===== config.mk =====
export PLATFORM = ihp-sg13g2
export DESIGN_NAME = flow_seq_ctrl
export DESIGN_NICKNAME = d
export VERILOG_FILES = /design/src/rtl/flow_seq_ctrl.sv
export SDC_FILE = /design/constraint.sdc
export NUM_CORES = 1
export LEC_CHECK = 0
export ABC_CLOCK_PERIOD_IN_PS = 3210
export BUFFER_PORTS_ARGS = -buffer_cell sg13g2_buf_1
export CAP_MARGIN = 20
export CORE_ASPECT_RATIO = 1.1
export CORE_UTILIZATION = 60
export CTS_CLUSTER_DIAMETER = 60
export DETAILED_ROUTE_END_ITERATION = 8
export PLACE_DENSITY = 0.83
export SYNTH_ARGS = -nofsm -noshare
export SYNTH_HDL_FRONTEND = slang
export SYNTH_SLANG_ARGS = --single-unit

===== constraint.sdc =====
create_clock -name clk -period 3.21 [get_ports clk]
set_clock_uncertainty 0.2 [all_clocks]
set_input_delay 0.1605 -clock clk [delete_from_list [all_inputs] [get_ports clk]]
set_output_delay 0.1605 -clock clk [all_outputs]
set_load 0.01 [all_outputs]

===== src/rtl/flow_seq_ctrl.sv =====
// Sequencer for the microfluidic flow-control processor: fetches instructions,
// drives the PC control lines, issues valve writes and times WAIT intervals.
module flow_seq_ctrl #(
  parameter int MEM_LAT  = 1,
  parameter int TICK_DIV = 100000
) (
  input  logic        clk,
  input  logic        rst,
  input  logic        start,
  input  logic        abort,
  input  logic [15:0] instr,
  output logic        pc_clr,
  output logic        pchalt,
  output logic        delay,
  output logic        count_done,
  output logic        valve_we,
  output logic [3:0]  valve_addr,
  output logic [7:0]  valve_data,
  output logic        busy,
  output logic        done,
  output logic        err
);

  localparam int FW = (MEM_LAT  > 1) ? $clog2(MEM_LAT)  : 1;
  localparam int PW = (TICK_DIV > 1) ? $clog2(TICK_DIV) : 1;
  localparam logic [FW-1:0] FETCH_LAST = FW'(MEM_LAT - 1);
  localparam logic [PW-1:0] PRESC_LAST = PW'(TICK_DIV - 1);

  localparam logic [3:0] OP_NOP  = 4'h0;
  localparam logic [3:0] OP_SETV = 4'h1;
  localparam logic [3:0] OP_WAIT = 4'h2;
  localparam logic [3:0] OP_HALT = 4'hF;

  typedef enum logic [2:0] {
    S_IDLE,
    S_CLR,
    S_FETCH,
    S_EXEC,
    S_WAIT,
    S_HALTED
  } state_t;

  state_t          state;
  state_t          state_nxt;
  logic [15:0]     ir;
  logic [FW-1:0]   fetch_cnt;
  logic [PW-1:0]   presc;
  logic [11:0]     ticks;
  logic            halt_seen;
  logic            err_seen;
  logic [3:0]      opcode;
  logic            fetch_end;
  logic            wait_end;
  logic            legal_op;

  assign opcode    = ir[15:12];
  assign fetch_end = (fetch_cnt == FETCH_LAST);
  assign wait_end  = (ticks == ir[11:0]);
  assign legal_op  = (opcode == OP_NOP) || (opcode == OP_SETV) ||
                     (opcode == OP_WAIT) || (opcode == OP_HALT);

  assign done = (state == S_HALTED) && halt_seen;
  assign err  = err_seen;

  always_ff @(posedge clk or posedge rst) begin
    if (rst) begin
      state <= S_IDLE;
    end else begin
      state <= state_nxt;
    end
  end

  // Moore decode: every output depends only on registered state, IR and counters.
  always_comb begin
    state_nxt  = state;
    pc_clr     = 1'b0;
    pchalt     = 1'b1;
    delay      = 1'b0;
    count_done = 1'b0;
    valve_we   = 1'b0;
    valve_addr = 4'd0;
    valve_data = 8'd0;
    busy       = 1'b0;
    case (state)
      S_IDLE: begin
        if (start && !abort) state_nxt = S_CLR;
      end
      S_CLR: begin
        pc_clr    = 1'b1;
        busy      = 1'b1;
        state_nxt = S_FETCH;
      end
      S_FETCH: begin
        busy = 1'b1;
        if (fetch_end) state_nxt = S_EXEC;
      end
      S_EXEC: begin
        busy = 1'b1;
        case (opcode)
          OP_NOP: begin
            pchalt    = 1'b0;
            state_nxt = S_FETCH;
          end
          OP_SETV: begin
            pchalt     = 1'b0;
            valve_we   = 1'b1;
            valve_addr = ir[11:8];
            valve_data = ir[7:0];
            state_nxt  = S_FETCH;
          end
          OP_WAIT: state_nxt = S_WAIT;
          default: state_nxt = S_HALTED;
        endcase
      end
      S_WAIT: begin
        busy       = 1'b1;
        pchalt     = 1'b0;
        delay      = 1'b1;
        count_done = wait_end;
        if (wait_end) state_nxt = S_FETCH;
      end
      S_HALTED: begin
      end
      default: state_nxt = S_IDLE;
    endcase
    if (abort && (state != S_IDLE)) state_nxt = S_HALTED;
  end

  // Counters only run while their state persists, so any exit (abort included) clears them.
  always_ff @(posedge clk or posedge rst) begin
    if (rst) begin
      ir        <= 16'd0;
      fetch_cnt <= '0;
      presc     <= '0;
      ticks     <= 12'd0;
      halt_seen <= 1'b0;
      err_seen  <= 1'b0;
    end else begin
      if ((state == S_FETCH) && (state_nxt == S_FETCH)) begin
        fetch_cnt <= fetch_cnt + 1'b1;
      end else begin
        fetch_cnt <= '0;
      end

      if ((state == S_FETCH) && (state_nxt == S_EXEC)) begin
        ir <= instr;
      end

      if ((state == S_WAIT) && (state_nxt == S_WAIT)) begin
        if (presc == PRESC_LAST) begin
          presc <= '0;
          ticks <= ticks + 12'd1;
        end else begin
          presc <= presc + 1'b1;
        end
      end else begin
        presc <= '0;
        ticks <= 12'd0;
      end

      if ((state == S_EXEC) && !abort) begin
        if (opcode == OP_HALT) halt_seen <= 1'b1;
        else if (!legal_op)    err_seen  <= 1'b1;
      end
    end
  end

endmodule


### Word-level counts from Yosys, hierarchy flattened

Cells that the tools add are included.

* register bits: 51
* input port bits: 20
* output and inout bits: 20

* add/sub/neg operators: 3
* equality and inequality tests: 14
* multiplexer cells: 23
* bitwise logic cells: 2
* reduce and logical (&&, ||, !) cells: 18

Operators with widths (number)
* two-way mux 17 bit: 2
* two-way mux 12 bit: 2
* case mux 3 bit (6 select lines): 1
* adder 17 x 1 -> 17 bit, second input constant: 1
* == test 17 bit, second input constant: 1
* two-way mux 8 bit: 2
* adder 12 x 1 -> 12 bit, second input constant: 1
* == test 12 bit: 1
* == test 3 x 2 -> 1 bit, second input constant: 4
* two-way mux 3 bit: 4
* == test 3 bit, second input constant: 3
* two-way mux 1 bit: 8
* two-way mux 4 bit: 2
* logical AND 1 bit: 7
* case mux 3 bit (2 select lines): 1
* == test 4 x 1 -> 1 bit, second input constant: 1
* == test 4 x 2 -> 1 bit, second input constant: 1
* == test 4 bit, second input constant: 1
* logical NOT 4 bit: 1
* OR reduction 4 bit: 1
* == test 3 x 1 -> 1 bit, second input constant: 1
* logical NOT 3 bit: 1
* logical OR 1 bit: 3
* AND reduction 3 bit: 1
* 8 further kinds: 9

### Depth between registers and ports, before layout

Gate-level depths: netlist of the first run.

* depth in word-level cells: 8
* mapped depth: 8

### Worst setup path after synthesis of the first run

No wires, ideal clock.

* kind: reg-to-reg
* start: reg ticks[2]
* end: reg ir[0]
* library setup time: 0.122 ns
* data arrival time: 1.211 ns
* setup slack: 1.677 ns
* stages on the path, launching flop included: 8
* buffers on the path: 2
* clock period less this slack: 1.533 ns
* cells stage by stage: dfrbpq_1 > xor2_1 > nor4_2 > nand4_1 > a221oi_1 > buf_4 > buf_16 > mux2_1

* cells in the longest elaborated chain, start to end: 6

RTL lines
* start, declared: RTL line 48 `logic [11:0] ticks;`
* start signal, assigned: RTL line 152 `ticks <= ticks + 12'd1;`
* == test 12 bit: RTL line 58 `assign wait_end = (ticks == ir[11:0]);`
* two-way mux 3 bit: RTL line 120 `if (wait_end) state_nxt = S_FETCH;`
* case mux 3 bit (6 select lines): RTL line 84 `case (state)`
* two-way mux 3 bit: RTL line 126 `if (abort && (state != S_IDLE)) state_nxt = S_HALTED;`
* == test 3 x 2 -> 1 bit: RTL line 145 `if ((state == S_FETCH) && (state_nxt == S_EXEC)) begin`
* logical AND 1 bit: RTL line 145
* end signal, assigned: RTL line 146 `ir <= instr;`
* end, declared: RTL line 45 `logic [15:0] ir;`

Every way passes these cells.
A chain may end at the register's enable or synchronous reset.

### Worst setup path in the final report of the first run

* start: reg ticks[4]
* end: reg ir[3]

Same word-level chain as after synthesis.

==> flow_summary.rst, run 1 <==
.. list-table::
   :header-rows: 1

   * - Metric
     - Value
   * - Leakage component of the power
     - 170 nW
   * - First-pass GRT wire length
     - 12900 um
   * - Gr usage total
     - 7.44%
   * - R2R cell count
     - 6
   * - Fin. Hold Viols
     - 0
   * - Relative contribution of sequential cells to total power
     - 71.8%
   * - Ys Warns
     - 1
   * - Number of core rows
     - 24
   * - DRC violation total after the first TritonRoute iteration
     - 159
   * - Count of port buffers added during placement
     - 39
   * - TritonCTS sink count
     - 50
   * - Class of the most critical setup path
     - flip-flop to flip-flop
   * - Setup slack of the worst register-to-register path
     - 1430 ps
   * - Starting density of the core
     - 62.3%
   * - Fraction of layout cells with a size suffix above 1
     - 5.28%
   * - Residual overflow from global routing
     - 0
   * - Startpoint type of the worst setup path
     - flip-flop
   * - End of the worst register-to-register path
     - ir[3]
   * - TAP cells
     - 0
   * - Commonest non-fill, non-tap cell in the layout
     - buf_1
   * - I/O pin cnt
     - 40
   * - Net count of the mapped netlist
     - 284
   * - Worst path arrival time
     - 1690 ps
   * - Routability congestion estimate
     - 0.436
   * - Floorplan Core Area
     - 0.00771 mm2
   * - TritonCTS clock tree
     - done
   * - Final setup violation count
     - 0
   * - End-of-flow core utilization
     - 71.5%
   * - Most frequent cells in the layout
     - 55 x buf_1, 50 x dfrbpq_1, 29 x nor2_1
   * - Slew @ Worst Pin
     - 464 ps
   * - Fraction of power consumed by combinational cells
     - 11.4%
   * - Type of the tightest min-delay check
     - input pin to asynchronous set/reset pin
   * - Count of distinct cell types in the synthesized netlist
     - 30
   * - Layout Area Growth over Synthesis
     - 14.7%
   * - Average cell area after synthesis
     - 18.2 um2
   * - NumNets Final
     - 357
   * - Post-synthesis sequential area ratio
     - 51.0%
   * - Max-fanout violation count
     - 0
   * - Power dissipated by switching net loads
     - 241 uW
   * - Max-cap violations
     - 0
   * - Top achievable clock speed
     - 562 MHz
   * - Via count of the first global-routing pass
     - 2100
   * - Clock Tree Buf Depth
     - 2
   * - Number of detailed-routing iterations run before antenna repair
     - 4
   * - Worst-path clk slew
     - 50 ps
   * - Post-synthesis instance area
     - 0.00480 mm2
   * - Required time reported for the critical path endpoint
     - 3120 ps
   * - Number of slew-limit violations in the final report
     - 0
   * - Outcome
     - finished clean
   * - Via count
     - 2004
   * - Mean routed wirelength per cell
     - 22.5 um
   * - Root Driver
     - buf_4
   * - Clock Latency Late Sink
     - 220 ps
   * - Cts repair resizes
     - 0
   * - Horiz. Die Dim
     - 120 um
   * - CP Capture Type
     - flip-flop
   * - Final min period
     - 1780 ps
   * - Total Wirelength
     - 7660 um
   * - Final worst path period share
     - 55.4%
   * - Power Density
     - 255 mW/mm2
   * - DRC violations left
     - 0
   * - Worst reg2reg path startpoint
     - ticks[4]
   * - CTS H-tree depth
     - 3
   * - Max rail drop VDD
     - 3.58 mV
   * - Total internal power
     - 1.16 mW
   * - Relative contribution of the clock network to total power
     - 16.8%
   * - Switching Fraction
     - 17.2%
   * - Post-DP HPWL
     - 5920 um
   * - Clock buffers created by TritonCTS
     - 9
   * - Gate count after technology mapping
     - 264
   * - Unrepaired setup endpoints after global routing
     - false
   * - Vias per cell
     - 5.88
   * - # diodes
     - 0
   * - Count of nets left with antenna violations after detail routing
     - 0
   * - Die outline area
     - 0.0155 mm2
   * - Pin count of the biggest net entering global routing
     - 9
   * - Count of state elements after synthesis
     - 50
   * - Height of the chip
     - 129 um
   * - Rel. slew slack
     - 81.5%
   * - Sum of negative setup slack
     - 0 ps
   * - Antenna violations before repair
     - 0
   * - Maximum fanout encountered on the critical timing path
     - 8
==> state kept, by name (all words and copies together) (netlist names) <==
register / count
err: 1
halt_seen: 1
ir: 16
presc: 17
state: 3
ticks: 12
==> cell families (layout without fill, tap and decap cells) <==
group | after synthesis | after routing | synth area share, %
flip-flops | 50 | 50 | 51.0
multiplexers | 16 | 16 | 6.16
buffers and inverters | 21 | 98 | 4.04
AO/OA/AOI/OAI | 17 | 17 | 3.51
AND/OR/NAND/NOR | 122 | 122 | 23.8
XOR/XNOR | 38 | 38 | 11.5
==> routing by layer <==
metal   up-vias  wire [um]  global-route usage (%)
Metal1     1093          -                       -
Metal2      885       4360                    20.5
Metal3       21       3100                    10.5
Metal4        5        167                       0
Metal5        -         41                       0
==> final cells by class <==
class / instances / area, um2
flip-flops and latches: 50 / 2450
fillers: 331 / 2200
multi-input cells: 193 / 2160
repair buffers: 72 / 677
clock buffers: 9 / 131
inverters: 11 / 59.9
clock inverters: 6 / 32.7
==> through the flow <==
| step | power [mW] | cell area, um2 | hold WS, ps | worst slack (ps) | cells |
|---|---|---|---|---|---|
| 3_3_place_gp | 1.16 | 5070 | 67.8 | 1500 | 309 |
| 5_1_grt | 1.46 | 5510 | 66.0 | 1260 | 341 |
| 3_5_place_dp | 1.17 | 5070 | 73.6 | 1450 | 309 |
| 4_1_cts | 1.41 | 5510 | 64.6 | 1440 | 341 |
| 2_1_floorplan | 1.12 | 4800 | 62.0 | 1680 | 264 |
| 6_report | 1.40 | 5510 | 58.7 | 1430 | 341 |
==> worst max-delay path, cell delays in order (launching register included) <==
cell	delay [ps]
dfrbpq_1	230
xor2_1	130
nor4_2	190
nand4_1	170
a221oi_1	280
buf_1	260
mux2_1	210
==> power groups by stage <==
stage	registers, mW	clock network [mW]	logic [mW]
after global placement	1.02	0	0.143
after CTS	1.01	0.245	0.158
after floorplan	1.00	0	0.124
final	1.01	0.236	0.160
after global routing	1.02	0.268	0.175
after detailed placement	1.02	0	0.146
==> cells in the mapped netlist <==
master | number | area share (%)
a21oi_1 | 6 | 1.1
buf_4 | 1 | 0.30
nor4_2 | 3 | 1.4
mux2_1 | 13 | 4.9
a22oi_1 | 1 | 0.23
nor3_1 | 11 | 2.1
nor2_1 | 29 | 4.4
buf_1 | 7 | 1.1
nand3_1 | 14 | 2.6
a21o_1 | 2 | 0.53
nor2b_1 | 6 | 1.1
and2_2 | 1 | 0.23
buf_16 | 1 | 0.94
xor2_1 | 23 | 7.0
xnor2_1 | 15 | 4.5
dfrbpq_1 | 50 | 51
nor4_1 | 6 | 1.4
nand2_1 | 13 | 2.0
and3_1 | 1 | 0.26
or2_1 | 3 | 0.57
nand4_1 | 10 | 2.3
a221oi_1 | 1 | 0.30
and4_1 | 6 | 1.8
nor2_2 | 2 | 0.45
and2_1 | 16 | 3.0
mux2_2 | 3 | 1.2
inv_1 | 11 | 1.2
buf_8 | 1 | 0.49
or3_1 | 1 | 0.26
o21ai_1 | 7 | 1.3
==> repair_timing <==
action | in CTS | in global routing
hold buffers | 17 | 0
endpoints found under the hold margin | 17 | 0
setup buffers | 0 | 0
==> worst max path at each step <==
| stage | endpoint | slack (ps) | cells past startpoint | start |
|---|---|---|---|---|
| floorplan | ir[0] | 1680 | 7 | ticks[2] |
| CTS | ir[2] | 1440 | 6 | ticks[2] |
| global placement | ir[6] | 1500 | 6 | ticks[8] |
| detailed placement | ir[3] | 1450 | 6 | ticks[2] |
| global route | valve_data[4] | 1260 | 7 | state[0] |
| finish | ir[3] | 1430 | 6 | ticks[4] |
(Power assumes the default switching activity.)
==> inputs of run 2 (changes only) <==
- ABC_CLOCK_PERIOD_IN_PS: 3210 -> 1500
- CORE_UTILIZATION: 60 -> 52
- PLACE_DENSITY: 0.83 -> 0.76
- clock period: 3.21 -> 1.5 ns (I/O delays scaled with it)
==> run 2 against run 1 <==
The run now ends with negative setup slack unresolved. Worst setup slack got worse by 1500 ps. Global-route usage is 0.15 points lower. Die area grew 11%. Cell count increased by 19%. Register-to-register slack got worse by 1500 ps. Via count rose by 17%. Maximum frequency grew 12%. Critical endpoint is now ir[0]. Largest cell class unchanged. Highest routed layer is now Metal4.
==> flow_summary.rst, run 2 (synthesis results as in run 1) <==
.. list-table::
   :header-rows: 1

   * - Metric
     - Value
   * - Outcome
     - finished, violations left (was finished clean)
   * - Violated checks
     - negative setup slack
   * - Wire length on Metal3
     - 3580 um (was 3100 um)
   * - CTS H-tree depth
     - 3 (unchanged)
   * - Floorplan Core Area
     - 0.00896 mm2 (was 0.00771 mm2)
   * - Sum of negative setup slack
     - -1290 ps (was 0 ps)
   * - Commonest non-fill, non-tap cell in the layout
     - buf_1 (unchanged)
   * - Class of the most critical setup path
     - flip-flop to flip-flop (unchanged)
   * - Relative contribution of the clock network to total power
     - 16.9% (was 16.8%)
   * - Startpoint type of the worst setup path
     - flip-flop (unchanged)
   * - Routability congestion estimate
     - 0.436 (unchanged)
   * - Total Wirelength
     - 9340 um (was 7660 um)
   * - End of the worst register-to-register path
     - ir[0] (was ir[3])
   * - Final setup violation count
     - 28 (was 0)
   * - Area of combinational cells with multiple inputs
     - 0.00221 mm2 (was 0.00216 mm2)
   * - Final min period
     - 1580 ps (was 1780 ps)
   * - TritonCTS sink count
     - 50 (unchanged)
   * - Worst path arrival time
     - 1500 ps (was 1690 ps)
   * - R2R cell count
     - 7 (was 6)
   * - Residual overflow from global routing
     - 0 (unchanged)
   * - Pin count of the biggest net entering global routing
     - 9 (unchanged)
   * - CP Capture Type
     - flip-flop (unchanged)
   * - Count of port buffers added during placement
     - 39 (unchanged)
   * - Top achievable clock speed
     - 632 MHz (was 562 MHz)
   * - Hold slack final
     - 49.9 ps (was 58.7 ps)
   * - Hold Path Sink
     - state[0]
   * - Number of flip-flops under the largest register name
     - 17 (unchanged)
   * - Number of slew-limit violations in the final report
     - 0 (unchanged)
   * - Clock Latency Late Sink
     - 230 ps (was 220 ps)
   * - Fraction of power consumed by combinational cells
     - 15.9% (was 11.4%)
   * - Routed Metal2 length
     - 5140 um (was 4360 um)
   * - I/O pin cnt
     - 40 (unchanged)
   * - Unrepaired setup endpoints after global routing
     - true (was false)
   * - Register cell area after layout
     - 0.00246 mm2 (was 0.00245 mm2)
   * - Startpoint of the tightest hold check path
     - start
   * - Leakage component of the power
     - 213 nW (was 170 nW)
   * - Number of core rows
     - 26 (was 24)
   * - Rel. slew slack
     - 90.9% (was 81.5%)
   * - Fraction of layout cells with a size suffix above 1
     - 16.5% (was 5.28%)
   * - First-pass GRT wire length
     - 13900 um (was 12900 um)
   * - Fin. Hold Viols
     - 0 (unchanged)
   * - Number of filler instances in the final layout
     - 410 (was 331)
   * - DRC violation total after the first TritonRoute iteration
     - 158 (was 159)
   * - End-of-flow core utilization
     - 69.1% (was 71.5%)
   * - Horiz. Die Dim
     - 127 um (was 120 um)
   * - Vias per cell
     - 5.77 (was 5.88)
   * - Largest reg by FF count
     - presc (unchanged)
   * - Type of the tightest min-delay check
     - input pin to flip-flop (was input pin to asynchronous set/reset pin)
   * - Largest registers ranked by flip-flop count
     - presc (17), ir (16), ticks (12) (unchanged)
   * - Relative contribution of sequential cells to total power
     - 67.2% (was 71.8%)
   * - Total internal power
     - 2.59 mW (was 1.16 mW)
   * - Count of nets left with antenna violations after detail routing
     - 0 (unchanged)
   * - Via count of the first global-routing pass
     - 2266 (was 2100)
   * - Setup slack of the worst register-to-register path
     - -80 ps (was 1430 ps)
   * - Layout Area Growth over Synthesis
     - 29.0% (was 14.7%)
   * - Antenna violations before repair
     - 0 (unchanged)
   * - Power dissipated by switching net loads
     - 596 uW (was 241 uW)
   * - Required time reported for the critical path endpoint
     - 1410 ps (was 3120 ps)
   * - Max-cap violations
     - 0 (unchanged)
   * - Most frequent cells in the layout
     - 86 x buf_1, 43 x dfrbpq_1, 26 x nor2_1 (was 55 x buf_1, 50 x dfrbpq_1, 29 x nor2_1)
   * - Instance count along the most critical hold path
     - 5
   * - Post-route cell area
     - 0.00620 mm2 (was 0.00551 mm2)
   * - Mean routed wirelength per cell
     - 23.0 um (was 22.5 um)
   * - NumNets Final
     - 421 (was 357)
   * - Worst-path clk slew
     - 50 ps (about the same)
   * - Slew @ Worst Pin
     - 228 ps (was 464 ps)
   * - # diodes
     - 0 (unchanged)
   * - TritonCTS clock tree
     - done (unchanged)
   * - Die outline area
     - 0.0172 mm2 (was 0.0155 mm2)
   * - Height of the chip
     - 136 um (was 129 um)
   * - Clock Tree Buf Depth
     - 2 (unchanged)
   * - Power Density
     - 514 mW/mm2 (was 255 mW/mm2)
   * - Setup slack after layout
     - -82.7 ps (was 1430 ps)
   * - Clock buffers created by TritonCTS
     - 9 (unchanged)
   * - Post-DP HPWL
     - 6400 um (was 5920 um)
   * - Dpl cell area
     - 0.00544 mm2 (was 0.00507 mm2)
   * - TAP cells
     - 0 (unchanged)
   * - Max rail drop VDD
     - 3.12 mV (was 3.58 mV)
   * - Worst reg2reg path startpoint
     - ticks[1] (was ticks[4])
   * - Root Driver
     - buf_4 (unchanged)
   * - DRC violations left
     - 0 (unchanged)
   * - Final worst path period share
     - 106% (was 55.4%)
   * - Sum of Metal4 wire segment lengths after detailed routing
     - 612 um (was 167 um)
   * - Max-fanout violation count
     - 0 (unchanged)
   * - Gr usage total
     - 7.30% (was 7.44%)
   * - Starting density of the core
     - 53.6% (was 62.3%)
   * - Switching Fraction
     - 18.7% (was 17.2%)
   * - Via count
     - 2344 (was 2004)
   * - Number of detailed-routing iterations run before antenna repair
     - 4 (unchanged)
   * - Maximum fanout encountered on the critical timing path
     - 8 (unchanged)
-- run 2: cell types whose count changed in the layout (fill, tap and decap cells not counted), sizes merged --
cell         change
dlygate4sd3      +1
buf             +64
-- run 2: cell type report --
| cell class | instances | share of cell area [%] |
|---|---|---|
| timing repair buffer | 136 | 20.8 |
| inverter | 11 | 0.966 |
| clock buffer | 10 | 2.23 |
| sequential | 50 | 39.7 |
| multi-input combinational | 193 | 35.7 |
| clock inverter | 6 | 0.527 |
-- run 2: how the worst max path moves through the flow --
stage	from	end	slack (ps)	cells past startpoint
global placement	ir[0]	ir[13]	-20	6
global route	ticks[1]	ir[8]	-170	7
finish	ticks[1]	ir[0]	-80	7
floorplan	ticks[0]	ir[0]	-0.4	7
detailed placement	ir[0]	ir[0]	-60	7
CTS	ticks[0]	ir[12]	-60	6
-- run 2: layer usage --
metal   part of all wire (%)  vias up  track usage, %
Metal5                     0        -               0
Metal4                   6.6        0           0.339
Metal3                    38       80            10.1
Metal2                    55     1039            20.2
Metal1                     -     1225               -
-- run 2: power by group through the flow --
stage | clock network, mW | logic (mW) | registers (mW)
final | 0.539 | 0.506 | 2.14
after global routing | 0.605 | 0.555 | 2.15
after CTS | 0.555 | 0.456 | 2.13
after detailed placement | 0 | 0.421 | 2.15
after global placement | 0 | 0.410 | 2.14
after floorplan | 0 | 0.265 | 2.14
-- run 2: metrics by stage --
step           worst slack (ps)  power, mW  instances
6_report                  -82.7       3.18        406
5_1_grt                    -171       3.31        406
2_1_floorplan            -0.439       2.41        264
3_3_place_gp              -24.9       2.55        353
3_5_place_dp              -58.6       2.57        353
4_1_cts                   -58.0       3.14        396
-- run 2: what timing repair did --
action	in CTS	in global routing
pin swaps	2	9
gates cloned	0	0
hold buffers	18	0
endpoints found under the hold margin	25	0
setup buffers	9	11
gates resized for setup	9	33
setup endpoints to repair	43	57
-- run 2: critical path, stage by stage, from the launching register on --
cell,delay [ps]
dfrbpq_2,200
xor2_1,110
nor4_2,180
nand4_1,170
a221oi_1,220
buf_2,140
buf_8,90
mux2_1,160
